File: src/rtl/cnn_pkg.sv
// Shared types and defaults for the CNN datapath: FSM states, feature-map
// dimensions, and the signed saturation helper used by the writer.
package cnn_pkg;

    typedef enum logic [1:0] {
        IDLE  = 2'd0,
        RUN   = 2'd1,
        FLUSH = 2'd2
    } state_t;

    localparam int OUT_COLS_DEF = 8;
    localparam int OUT_ROWS_DEF = 6;
    localparam int ACC_W_DEF    = 20;
    localparam int DATA_W_DEF   = 8;

    // Clamp a sign-extended accumulator into the signed range of data_w bits.
    function automatic longint sat_signed(input longint value, input int data_w);
        longint hi;
        longint lo;
        hi = (longint'(1) <<< (data_w - 1)) - longint'(1);
        lo = -hi - longint'(1);
        if (value > hi) return hi;
        if (value < lo) return lo;
        return value;
    endfunction

endpackage

File: src/rtl/sat_clip.sv
// Combinational signed saturator: narrows an ACC_W accumulator to DATA_W,
// clipping to the most positive / most negative representable value.
module sat_clip
    import cnn_pkg::*;
#(
    parameter int ACC_W  = ACC_W_DEF,
    parameter int DATA_W = DATA_W_DEF
) (
    input  logic signed [ACC_W-1:0]  in_data,
    output logic        [DATA_W-1:0] out_data
);

    // The signed cast sign-extends; in-range values keep their low DATA_W bits.
    always_comb out_data = DATA_W'(sat_signed(longint'(in_data), DATA_W));

endmodule

File: src/rtl/conv_out_writer.sv
// Output-side writer: takes conv results over valid/ready, saturates them and
// writes one pixel per accepted beat to the output feature-map RAM in raster order.
module conv_out_writer
    import cnn_pkg::*;
#(
    parameter int OUT_COLS = OUT_COLS_DEF,
    parameter int OUT_ROWS = OUT_ROWS_DEF,
    parameter int ACC_W    = ACC_W_DEF,
    parameter int DATA_W   = DATA_W_DEF,
    parameter int ADDR_W   = 6
) (
    input  logic                    clk,
    input  logic                    rst,
    input  logic                    start,
    input  logic                    in_valid,
    input  logic signed [ACC_W-1:0] in_data,
    output logic                    in_ready,
    output logic                    mem_we,
    output logic [ADDR_W-1:0]       mem_addr,
    output logic [DATA_W-1:0]       mem_wdata,
    output logic [6:0]              row,
    output logic [6:0]              col,
    output logic                    busy,
    output logic                    done
);

    localparam logic [6:0] COL_LAST = 7'(OUT_COLS - 1);
    localparam logic [6:0] ROW_LAST = 7'(OUT_ROWS - 1);

    state_t            state;
    state_t            state_nx;
    logic              accept;
    logic              last_beat;
    logic [ADDR_W-1:0] wr_addr;
    logic [DATA_W-1:0] sat_data;

    assign accept    = (state == RUN) && in_valid;
    assign last_beat = (row == ROW_LAST) && (col == COL_LAST);

    sat_clip #(
        .ACC_W  (ACC_W),
        .DATA_W (DATA_W)
    ) u_sat_clip (
        .in_data  (in_data),
        .out_data (sat_data)
    );

    // NOTE: sequential state uses non-blocking assignments so every register
    // samples pre-edge values, independent of block ordering.
    always_ff @(posedge clk or negedge rst) begin
        if (!rst) state <= IDLE;
        else      state <= state_nx;
    end

    // NOTE: default assignment first so no path through the case infers a latch.
    always_comb begin
        state_nx = state;
        unique case (state)
            IDLE:    if (start) state_nx = RUN;
            RUN:     if (accept && last_beat) state_nx = FLUSH;
            FLUSH:   state_nx = IDLE;
            default: state_nx = IDLE;
        endcase
    end

    // FLUSH is the cycle carrying the final write, so done lines up with it.
    always_comb begin
        in_ready = (state == RUN);
        busy     = (state != IDLE);
        done     = (state == FLUSH);
    end

    // wr_addr is a running counter so no row*OUT_COLS multiplier is needed.
    always_ff @(posedge clk or negedge rst) begin
        if (!rst) begin
            mem_we    <= 1'b0;
            mem_addr  <= '0;
            mem_wdata <= '0;
            row       <= '0;
            col       <= '0;
            wr_addr   <= '0;
        end else begin
            mem_we <= accept;
            if (state == IDLE && start) begin
                row     <= '0;
                col     <= '0;
                wr_addr <= '0;
            end else if (accept) begin
                mem_addr  <= wr_addr;
                mem_wdata <= sat_data;
                // The last beat leaves row/col parked on the final pixel.
                if (!last_beat) begin
                    wr_addr <= wr_addr + ADDR_W'(1);
                    if (col == COL_LAST) begin
                        col <= '0;
                        row <= row + 7'd1;
                    end else begin
                        col <= col + 7'd1;
                    end
                end
            end
        end
    end

endmodule

File: config.mk
export PLATFORM = ihp-sg13g2
export DESIGN_NAME = conv_out_writer
export DESIGN_NICKNAME = d
export VERILOG_FILES = /design/src/rtl/cnn_pkg.sv /design/src/rtl/sat_clip.sv /design/src/rtl/conv_out_writer.sv
export SDC_FILE = /design/constraint.sdc
export NUM_CORES = 1
export LEC_CHECK = 0
export CORE_AREA = 20 20 106 109
export DETAILED_ROUTE_END_ITERATION = 7
export DIE_AREA = 0 0 126 129
export DONT_BUFFER_PORTS = 1
export MAX_ROUTING_LAYER = Metal4
export PLACE_DENSITY = 0.73
export SLEW_MARGIN = 20
export SYNTH_ARGS = -nofsm -noshare
export SYNTH_HDL_FRONTEND = slang
export SYNTH_HIERARCHICAL = 1
export SYNTH_SLANG_ARGS = --single-unit
File: constraint.sdc
create_clock -name clk -period 2.15 [get_ports clk]
set_input_delay 0.215 -clock clk [delete_from_list [all_inputs] [get_ports clk]]
set_output_delay 0.215 -clock clk [all_outputs]
set_load 0.01 [all_outputs]
== Word level (Yosys, flattened, before mapping) ==
Cells that the tools add are included.

* Register bits: 37
* Input port bits: 24
* Output and inout bits: 32

* Add/subtract/negate cells: 3
* Order comparisons: 2
* Eq/ne operators: 7
* Muxes and demuxes: 21
* Bitwise operators: 1
* Reduce and logical (&&, ||, !) cells: 12

{| class="wikitable"
|+ Operators with widths
! operator !! number
|-
| 7-bit 2-to-1 mux || 9
|-
| 8-bit 2-to-1 mux || 3
|-
| 20-bit by 8-bit > comparator with 1-bit output (second input constant) || 1
|-
| 20-bit by 8-bit < comparator with 1-bit output (second input constant) || 1
|-
| 6-bit 2-to-1 mux || 3
|-
| 7-bit by 1-bit adder with 7-bit output (second input constant) || 2
|-
| 7-bit by 3-bit == test with 1-bit output (second input constant) || 2
|-
| 6-bit by 1-bit adder with 6-bit output (second input constant) || 1
|-
| 2-bit AND reduction || 3
|-
| 2-bit nonzero test || 3
|-
| 1-bit logical AND || 4
|-
| 2-bit 2-to-1 mux || 2
|-
| 2-bit by 1-bit inequality test with 1-bit output (second input constant) || 2
|-
| 2-bit case mux with 2 select lines || 1
|-
| 1-bit 2-to-1 mux || 3
|-
| 3-bit AND reduction || 1
|-
| 2-bit by 1-bit == test with 1-bit output (second input constant) || 1
|-
| 2-bit == test (second input constant) || 1
|-
| 2-bit logical NOT || 1
|-
| 2-bit inequality test (second input constant) || 1
|-
| 1-bit inverter || 1
|}

== Logic depth before layout (Yosys ltp) ==
Gate-level depths: netlist of run 1.

* Depth after elaboration: 5
* Depth in mapped cells: 7
* Mapped depth without buffers: 5

== Hierarchy ==
Netlist of run 1, hierarchy kept.

{| class="wikitable"
|+ By module, submodules not included
! module !! instances !! cells each !! area an instance (um^2)
|-
| conv_out_writer || 1 || 151 || 2986.5
|-
| sat_clip || 1 || 18 || 228.6
|}

== Worst setup path before layout of run 1 ==
OpenSTA, ideal clock, no wires.

* Path type: register -> register
* From: register col[3]
* To: register wr_addr[3]
* Library setup time: 0.119 ns
* Data arrival time: 1.054 ns
* Slack: 0.977 ns
* Stages on the path, launching flop included: 6
* Buffers on the path: 0
* Cells stage by stage: dfrbpq_1 or4_1 or2_2 o21ai_1 mux2_1 a21o_1

* Longest elaborated chain between the ends: 4

{| class="wikitable"
|+ Ends and longest elaborated chain
! what !! line !! RTL
|-
| from (decl) || conv_out_writer.sv:22 || <nowiki>output logic [6:0] col,</nowiki>
|-
| from (signal assigned) || conv_out_writer.sv:98 || <nowiki>col <= col + 7'd1;</nowiki>
|-
| 7-bit by 3-bit == test with 1-bit output || conv_out_writer.sv:38 || <nowiki>assign last_beat = (row == ROW_LAST) && (col == COL_LAST);</nowiki>
|-
| 1-bit logical AND || conv_out_writer.sv:38 ||
|-
| 2-bit by 1-bit inequality test with 1-bit output (no source line) || n/a ||
|-
| 2-bit AND reduction (no source line) || n/a ||
|-
| to (signal assigned) || conv_out_writer.sv:93 || <nowiki>wr_addr <= wr_addr + ADDR_W'(1);</nowiki>
|-
| to (decl) || conv_out_writer.sv:34 || <nowiki>logic [ADDR_W-1:0] wr_addr;</nowiki>
|}

Every way passes these cells.
A chain may end at the register's enable or synchronous reset.

== Worst setup path in the final report of run 1 ==
* From: register col[3]
* To: register wr_addr[0]

Same word-level chain as after synthesis.

==> results.md, run 1 <==
- Starting density of the core: a little under half
- Max-fanout violation count: 0
- Setup-failing EPs final: 0
- Worst min path class: input port to asynchronous set/reset pin
- MaxCap Viol Count: 0
- TNS Setup: 0 ps
- H-tree depth: 3
- Slew Viols, Final: 0
- LEAKAGE: around 0.25 uW
- Number of global-route vias before repair: 1260
- Outcome: finished, final reports clean
- WHS: around 100 ps
- Crit. End Element: register
- Initial antenna violation count: 0
- CTS resizes: 0
- Number of core rows: 22
- GRT Residual Overflow: 0
- Post-synth top area share: between 50% and 60%
- Core ar.: ~7100 um^2
- Antenna-violating nets left: 0
- Via-per-instance ratio: 6.83
- Die X: around 130 um
- Syn_area_per_cell: ~19 um^2
- Cells after synthesis: 169
- Commonest cells after routing, fill and taps aside: 37 x dfrbpq_1, 16 x nor2_1, 16 x o21ai_1
- Avg WL per Cell: 31.8 um
- Seq/Total Area, Yosys: between 50% and 60%
- CP required: around 2200 ps
- Vias: between 1000 and 1500
- Worst Setup Path Type: register to register
- Detailed-route DRC error count: 0
- Hold Fails Final Rpt: 0
- Die height: between 100 and 150 um
- TritonCTS Buffers: 9
- Synth warn: 4
- Maximum clock path buffer count: 2
- Critical path peak fanout: 8
- Critical Path Source Type: register
- Worst VDD drop: around 2.1 mV
- RSZ-0062 raised after global routing: no
- Max Clk Rate: a little under 700 MHz
- Synth Flop Type: dfrbpq_1
- Post-synthesis cell type count: 29
- Cell Pwr Density: ~500 nW/um^2
- Overall routing resource usage: under 10%
- Synth top area cells: dfrbpq_1 56%, mux2_1 6.8%, o21ai_1 4.5%
- Share of cells above drive strength 1: between 8 and 9%
- Min Clock Period, post-route: between 1000 and 1500 ps
- Clk sinks: 37
- Final Power: around 1700 uW
- Die Area: 16300 um^2
- Mapped cell area: about 3200 um^2
- Hold buffers post-CTS: 0
- Period utilization: approximately 68%
- Syn_nets: between 150 and 200
- Rel. slew slack: between 80% and 90%
- Io pins: 56
- Clock slew at reported path FFs: 40 ps
- Most common cell after layout, fill and taps aside: dfrbpq_1
- Worst-Margin Slew: slightly below 300 ps
- Largest net degree at the start of global routing: 38
- Total Routed Length: 5.72 mm
- DRT iter0 DRCs: ~120
- CTS tree: built
- Synth area leader: dfrbpq_1
- First-pass GRT wire length: just under 9 mm
- Worst-Skew Late Latency: ~220 ps
- CP arrival: between 1500 and 2000 ps
- Layout Skew: 4.67 ps
- Tapcell Cnt: 0
- Synth-to-layout area growth: 4.06%
- Post-CTS Setup Inserts: 0
- Final #Nets: 203
- Clock root buffer: buf_4
- Routability Congestion: 0.621
- Post-synthesis register bit count: 37
- First-pass iteration count of the detailed router: 4
- # diodes: 0
- Input/output buffers: 0
- Detailed Place HPWL: 4.51 mm
[routing by layer]
| metal | wire [um] | vias up | GRT usage [%] |
|---|---|---|---|
| Metal2 | 3400 | 570 | 14.1 |
| Metal4 | 84 | 0 | 0.0599 |
| Metal5 | 0 | - | - |
| Metal1 | - | 638 | - |
| Metal3 | 2240 | 21 | 7.01 |
[flip-flops by register name (all words and copies together) (netlist names)]
name,flops
wr_addr,6
mem_we,1
col,7
mem_wdata,8
row,7
mem_addr,6
state,2
[layout make-up]
cell class	count	area, um^2
clock buffers	9	131
repair buffers	5	36.3
inverters	7	38.1
fillers	408	3760
clock inverters	3	16.3
flip-flops and latches	37	1810
multi-input cells	119	1310
[Yosys cell counts, types with 2 or more instances]
| library cell | instances |
|---|---|
| nor2_1 | 16 |
| nand3b_1 | 2 |
| nand2_1 | 12 |
| and3_1 | 2 |
| a21o_1 | 9 |
| and2_1 | 3 |
| o21ai_1 | 16 |
| dfrbpq_1 | 37 |
| inv_1 | 7 |
| nor2b_1 | 3 |
| xor2_1 | 7 |
| a21oi_1 | 3 |
| nor4_2 | 3 |
| xnor2_1 | 2 |
| buf_1 | 4 |
| nand3_1 | 10 |
| nor3_1 | 5 |
| nand4_1 | 6 |
| mux2_1 | 12 |
[metrics by stage]
step	utilization [%]	cell area, um^2	cells	setup slack [ps]
final	47.1	3350	180	690
after global routing	47.1	3350	180	572
after CTS	47.1	3350	180	703
after detailed placement	45.0	3200	168	721
after global placement	45.0	3200	168	795
after floorplan	-	3220	169	977
[critical path: stages (launching register included)]
cell and delay (ps):
dfrbpq_1 260, or4_1 290, or2_2 180, o21ai_1 210, buf_1 210, nand3_1 120
o21ai_1 60
[logic make-up (layout without fill, tap and decap cells)]
kind of cell              Yosys count  count (layout)  share of synthesized area, %
and+or+nand+nor                    70              70                          21.0
DFF                                37              37                          56.4
AOI/OAI and AO/OA                  28              28                          8.92
buffers and inverters              13              24                          2.82
muxes                              12              12                          6.77
xor gates and xnor gates            9               9                          4.06
[path summary, 6_finish.rpt]
check                      slack [ps]  cells after the start                     from                  endpoint
setup / recovery                  690                      6       col[3]$_DFFE_PN0P_    wr_addr[0]$_DFFE_PN0P_
hold / removal                    100                      0                      rst    wr_addr[5]$_DFFE_PN0P_
setup reg to reg                  690                      6       col[3]$_DFFE_PN0P_    wr_addr[0]$_DFFE_PN0P_
hold reg to reg                   320                      2  mem_addr[0]$_DFFE_PN0P_   mem_addr[0]$_DFFE_PN0P_
max in group asynchronous        2020                      0                      rst        row[3]$_DFFE_PN0P_
min in group clk                  130                      1              in_data[19]  mem_wdata[7]$_DFFE_PN0P_
[power by group]
group	internal [uW]	switching [uW]
sequential	1100	102
clock	157	146
combinational	79.5	79.4
total	1340	327
No activity file was read; power rests on OpenSTA's default activity.
==> run 2, diff against run 1 <==
Settings changed: PLACE_DENSITY 0.73 to 0.75.
Clock period 2.15 ns to 1.3 ns, I/O delays scaled along.
==> run 2 against run 1 <==
  * Register-to-register slack got worse by 660 ps
  * Power rose by 69%
  * Sequential share of layout area fell by 2.8 points
  * Largest cell class unchanged
==> results.md, run 2 (synthesis gave the netlist of run 1 again) <==
- Outcome: finished, final reports clean
- First-pass iteration count of the detailed router: 4
- Clk sinks: 37
- Wl on Metal2: around 3.6 mm
- Layout Skew: 3.22 ps
- Final Non-Filler Cells: just over 200
- # diodes: 0
- CP required: approximately 1400 ps
- Reg area: 1810 um^2
- Clock Power Share: roughly 18%
- Cell Pwr Density: ~790 nW/um^2
- H-tree depth: 3
- Vias: approximately 1400
- Filler Cell Count: approximately 400
- MaxCap Viol Count: 0
- Die Area: around 16000 um^2
- Worst min path class: input port to asynchronous set/reset pin
- Worst VDD drop: between 6 and 7 mV
- Setup-failing EPs final: 0
- FF-to-FF Start: col[4]$_DFFE_PN0P_
- Number of core rows: 22
- Maximum clock path buffer count: 2
- Synth-to-layout area growth: 9.82%
- GRT Residual Overflow: 0
- Core ar.: between 7000 and 8000 um^2
- DR WL Metal4: roughly 150 um
- Switching share of power: ~20%
- Max Clk Rate: between 700 and 800 MHz
- Die height: ~130 um
- Io pins: 56
- Largest register FFs: 8
- Crit. End Element: register
- Metal3 routed WL: ~2.6 mm
- DRT iter0 DRCs: 90
- CTS tree: built
- Multi-input gate area: 1320 um^2
- Final Power: between 2000 and 3000 uW
- Largest net degree at the start of global routing: 38
- Antenna-violating nets left: 0
- Seq pwr share: a little over two thirds
- Worst Setup Path Type: register to register
- Max-fanout violation count: 0
- Avg WL per Cell: between 30 and 40 um
- Worst-Skew Late Latency: between 200 and 250 ps
- Routability Congestion: 0.645
- Final worst slack: roughly 27 ps
- Overall routing resource usage: 7.68%
- Via-per-instance ratio: approximately 6.7
- Biggest regs: mem_wdata x8, col x7, row x7
- Detailed-route DRC error count: 0
- Detailed Place HPWL: between 4 and 5 mm
- Total Routed Length: between 6 and 7 mm
- First-pass GRT wire length: between 9 and 10 mm
- TNS Setup: 0 ps
- Critical path peak fanout: 6
- Critical Path Source Type: register
- Worst r2r dst: row[6]$_DFFE_PN0P_
- Input/output buffers: 0
- Most common cell after layout, fill and taps aside: dfrbpq_1
- Commonest cells after routing, fill and taps aside: 36 x dfrbpq_1, 26 x buf_1, 16 x o21ai_1
- Starting density of the core: ~45%
- Initial antenna violation count: 0
- Biggest register: mem_wdata
- Worst R2R Setup Slack: around 27 ps
- Cell-internal power: about 2200 uW
- Die X: roughly 130 um
- Dpl ws: roughly 43 ps
- Worst-Margin Slew: ~250 ps
- Final #Nets: 227
- Hold Fails Final Rpt: 0
- CP arrival: 1370 ps
- Slew Viols, Final: 0
- TritonCTS Buffers: 9
- LEAKAGE: around 0.24 uW
- Clock slew at reported path FFs: approximately 40 ps
- Clock root buffer: buf_4
- Period utilization: 97.9%
- Number of global-route vias before repair: 1374
- Rel. slew slack: between 80% and 90%
- Gate power share: about an eighth
- Min Clock Period, post-route: roughly 1300 ps
- Tapcell Cnt: 0
- Share of cells above drive strength 1: 10.3%
- Worst reg-to-reg path cell count: 7
- Switching power: ~570 uW
- Placed cells: ~180
-- run 2: cell count changes in the layout (fill, tap and decap cells not counted), sizes merged --
cell,previous run,this run
buf,14,38
-- run 2: cell type report --
cell class	instances	share of cell area [%]
repair buffers	29	6.12
flip-flops and latches	37	51.4
multi-input cells	119	37.3
clock inverters	3	0.462
inverters	7	1.08
clock buffers	9	3.70
-- run 2: metal layers --
| metal | up-vias | global-route usage [%] | part of all wire (%) |
|---|---|---|---|
| Metal4 | 0 | 0 | 2.3 |
| Metal2 | 645 | 14.7 | 56 |
| Metal3 | 37 | 8.15 | 41 |
| Metal5 | - | - | 0 |
| Metal1 | 688 | - | - |
-- run 2: worst max-delay path, cell delays in order, from the launching register on --
cell	delay (ps)
dfrbpq_1	190
or4_1	240
buf_1	90
nor4_2	150
buf_2	150
nand4_1	150
xor2_1	130
nor2_1	60
-- run 2: timing repair --
action                     in CTS  in global routing
setup endpoints to repair       0                  8
setup buffers                   0                  9
resized for setup               0                  4
hold buffers                    0                  0
-- run 2: power by group through the flow --
stage               Combinational, uW  Clock, uW  Sequential [uW]
floorplan                         222          0             1950
global placement                  315          0             1960
detailed placement                333          0             1970
CTS                               333        526             1950
global route                      388        570             1970
finish                            347        512             1950
-- run 2: worst max path at each step --
stage / startpoint / to / cells after the start
2_1_floorplan: col[3]$_DFFE_PN0P_ / wr_addr[3]$_DFFE_PN0P_ / 5
3_5_place_dp: col[3]$_DFFE_PN0P_ / wr_addr[2]$_DFFE_PN0P_ / 6
3_3_place_gp: col[3]$_DFFE_PN0P_ / col[0]$_DFFE_PN0P_ / 6
6_report: col[4]$_DFFE_PN0P_ / row[6]$_DFFE_PN0P_ / 7
4_1_cts: col[3]$_DFFE_PN0P_ / wr_addr[2]$_DFFE_PN0P_ / 6
5_1_grt: col[4]$_DFFE_PN0P_ / row[6]$_DFFE_PN0P_ / 7
-- run 2: through the flow --
| step | hold slack (ps) | util [%] | instance area [um^2] |
|---|---|---|---|
| final | 6.45 | 49.7 | 3530 |
| after global routing | 2.51 | 49.7 | 3530 |
| after CTS | 14.1 | 48.6 | 3450 |
| after detailed placement | 243 | 46.6 | 3310 |
| after global placement | 246 | 46.6 | 3310 |
| after floorplan | 227 | - | 3220 |
==> run 3, diff against run 2 <==
Settings changed: PLACE_DENSITY 0.75 to 0.73.
Clock period 1.3 ns to 1.4 ns, I/O delays scaled along.
==> run 3 against run 2 <==
  * Die area unchanged
  * Core utilization down 1.7 points
  * First-iteration DRC count up 7.8%
  * Sequential power down 6%
  * Combinational power down 22%
  * Cell count down 7.4%
  * Maximum frequency down 0.15%
  * Count of clock-buffer cells in the layout unchanged
  * Register-to-register slack better by 98 ps
  * Hold slack better by 12 ps
  * Clock power down 9.2%
  * Critical endpoint is now wr_addr[0]$_DFFE_PN0P_
  * Largest cell class unchanged
  * Largest power group unchanged
==> results.md, run 3 (synthesis gave the netlist of run 1 again) <==
- Outcome: finished, final reports clean
- Input/output buffers: 0
- Wl on Metal2: around 3.6 mm
- Most common cell after layout, fill and taps aside: dfrbpq_1
- Final #Nets: approximately 210
- # diodes: 0
- Worst-Margin Slew: roughly 270 ps
- Cell-internal power: 2060 uW
- Detailed-route DRC error count: 0
- Seq pwr share: between 70% and 80%
- Filler Cell Count: approximately 430
- Number of global-route vias before repair: ~1300
- Worst-Skew Late Latency: ~220 ps
- LEAKAGE: ~0.24 uW
- Die height: between 100 and 150 um
- Clock root buffer: buf_4
- DRT iter0 DRCs: 97
- WHS: roughly 19 ps
- TritonCTS Buffers: 9
- Rel. slew slack: about nine tenths
- Switching share of power: approximately a fifth
- Worst Setup Path Type: register to register
- Dpl ws: roughly 140 ps
- DR WL Metal4: between 50 and 60 um
- Layout Skew: 7.18 ps
- Share of cells above drive strength 1: 8.47%
- Antenna-violating nets left: 0
- CTS resizes: 0
- Largest register FFs: 8
- CTS tree: built
- Starting density of the core: 45.3%
- Commonest cells after routing, fill and taps aside: 37 x dfrbpq_1, 16 x nor2_1, 16 x o21ai_1
- Metal3 routed WL: ~2.3 mm
- Period utilization: between 90% and 100%
- Io pins: 56
- Max-fanout violation count: 0
- First-pass iteration count of the detailed router: 4
- Setup-failing EPs final: 0
- Clock Power Share: between 10% and 20%
- Largest net degree at the start of global routing: 38
- Hold Fails Final Rpt: 0
- Worst VDD drop: 3.54 mV
- Hold buffers post-CTS: 0
- Tapcell Cnt: 0
- Gate power share: 10.6%
- Clock slew at reported path FFs: 40 ps
- Initial antenna violation count: 0
- Final worst slack: 125 ps
- Avg WL per Cell: between 30 and 40 um
- Routability Congestion: between 0.6 and 0.7
- Maximum clock path buffer count: 2
- Biggest regs: mem_wdata x8, col x7, row x7
- CP arrival: 1360 ps
- Biggest register: mem_wdata
- Critical Path Source Type: register
- Via-per-instance ratio: about 6.6
- Cell Pwr Density: about 750 nW/um^2
- Detailed Place HPWL: between 4 and 5 mm
- Core ar.: 7110 um^2
- H-tree depth: 3
- Min Clock Period, post-route: 1280 ps
- RSZ-0062 raised after global routing: no
- Overall routing resource usage: 7.44%
- Number of core rows: 22
- GRT Residual Overflow: 0
- MaxCap Viol Count: 0
- Max Clk Rate: about 800 MHz
- Total Routed Length: roughly 6.0 mm
- Critical path peak fanout: 7
- Worst min path class: input port to asynchronous set/reset pin
- TNS Setup: 0 ps
- Slew Viols, Final: 0
- Synth-to-layout area growth: 6.09%
- Die X: 126 um
- Clk sinks: 37
- CP required: about 1500 ps
- Crit. End Element: register
- Final Power: roughly 2600 uW
- First-pass GRT wire length: 9.21 mm
- Post-CTS Setup Inserts: 0
- Die Area: 16300 um^2
- Switching power: just over 500 uW
- Vias: ~1300
## run 3: cell types whose count changed in the layout (fill, tap and decap cells not counted), sizes merged
| cell | previous run | this run |
|---|---|---|
| buf | 38 | 23 |
## run 3: path summary, 6_finish.rpt
kind / from / end / slack [ps] / cells past startpoint
max: col[6]$_DFFE_PN0P_ / wr_addr[0]$_DFFE_PN0P_ / 120 / 6
min: rst / mem_addr[5]$_DFFE_PN0P_ / 20 / 0
max reg2reg: col[6]$_DFFE_PN0P_ / wr_addr[0]$_DFFE_PN0P_ / 120 / 6
min reg2reg: mem_addr[4]$_DFFE_PN0P_ / mem_addr[4]$_DFFE_PN0P_ / 320 / 2
max in group asynchronous: rst / wr_addr[4]$_DFFE_PN0P_ / 1340 / 0
min in group clk: in_data[19] / mem_wdata[7]$_DFFE_PN0P_ / 50 / 1
## run 3: stage by stage
step                instance area [um^2]  util [%]  cells
finish                              3410      48.0    189
global route                        3410      48.0    189
CTS                                 3410      48.0    189
detailed placement                  3260      45.9    177
global placement                    3260      45.9    177
floorplan                           3220         -    169
## run 3: worst max-delay path, cell delays in order, from the launching register on
cell and delay [ps]:
dfrbpq_1 220, or4_1 230, or2_2 180, o21ai_1 150
buf_1 190, nand3_1 120, o21ai_1 60
## run 3: power by group through the flow
stage	combinational [uW]	clock, uW	sequential, uW
after floorplan	206	0	1810
after global placement	256	0	1850
after detailed placement	275	0	1850
after CTS	274	476	1840
after global routing	308	515	1860
final	272	465	1830
## run 3: layer usage
layer	global-route usage (%)	up-vias	share of wire [%]
Metal1	-	657	-
Metal2	14.9	577	60
Metal3	7.45	18	39
Metal4	0	0	0.90
Metal5	-	-	0
## run 3: area by class of cell
cell class | count | area [um^2] | share of cell area (%)
Sequential cell | 37 | 1810 | 53.1
Multi-Input combinational cell | 119 | 1310 | 38.5
Clock buffer | 9 | 131 | 3.83
Timing Repair Buffer | 14 | 102 | 2.98
Inverter | 7 | 38.1 | 1.12
Clock inverter | 3 | 16.3 | 0.479
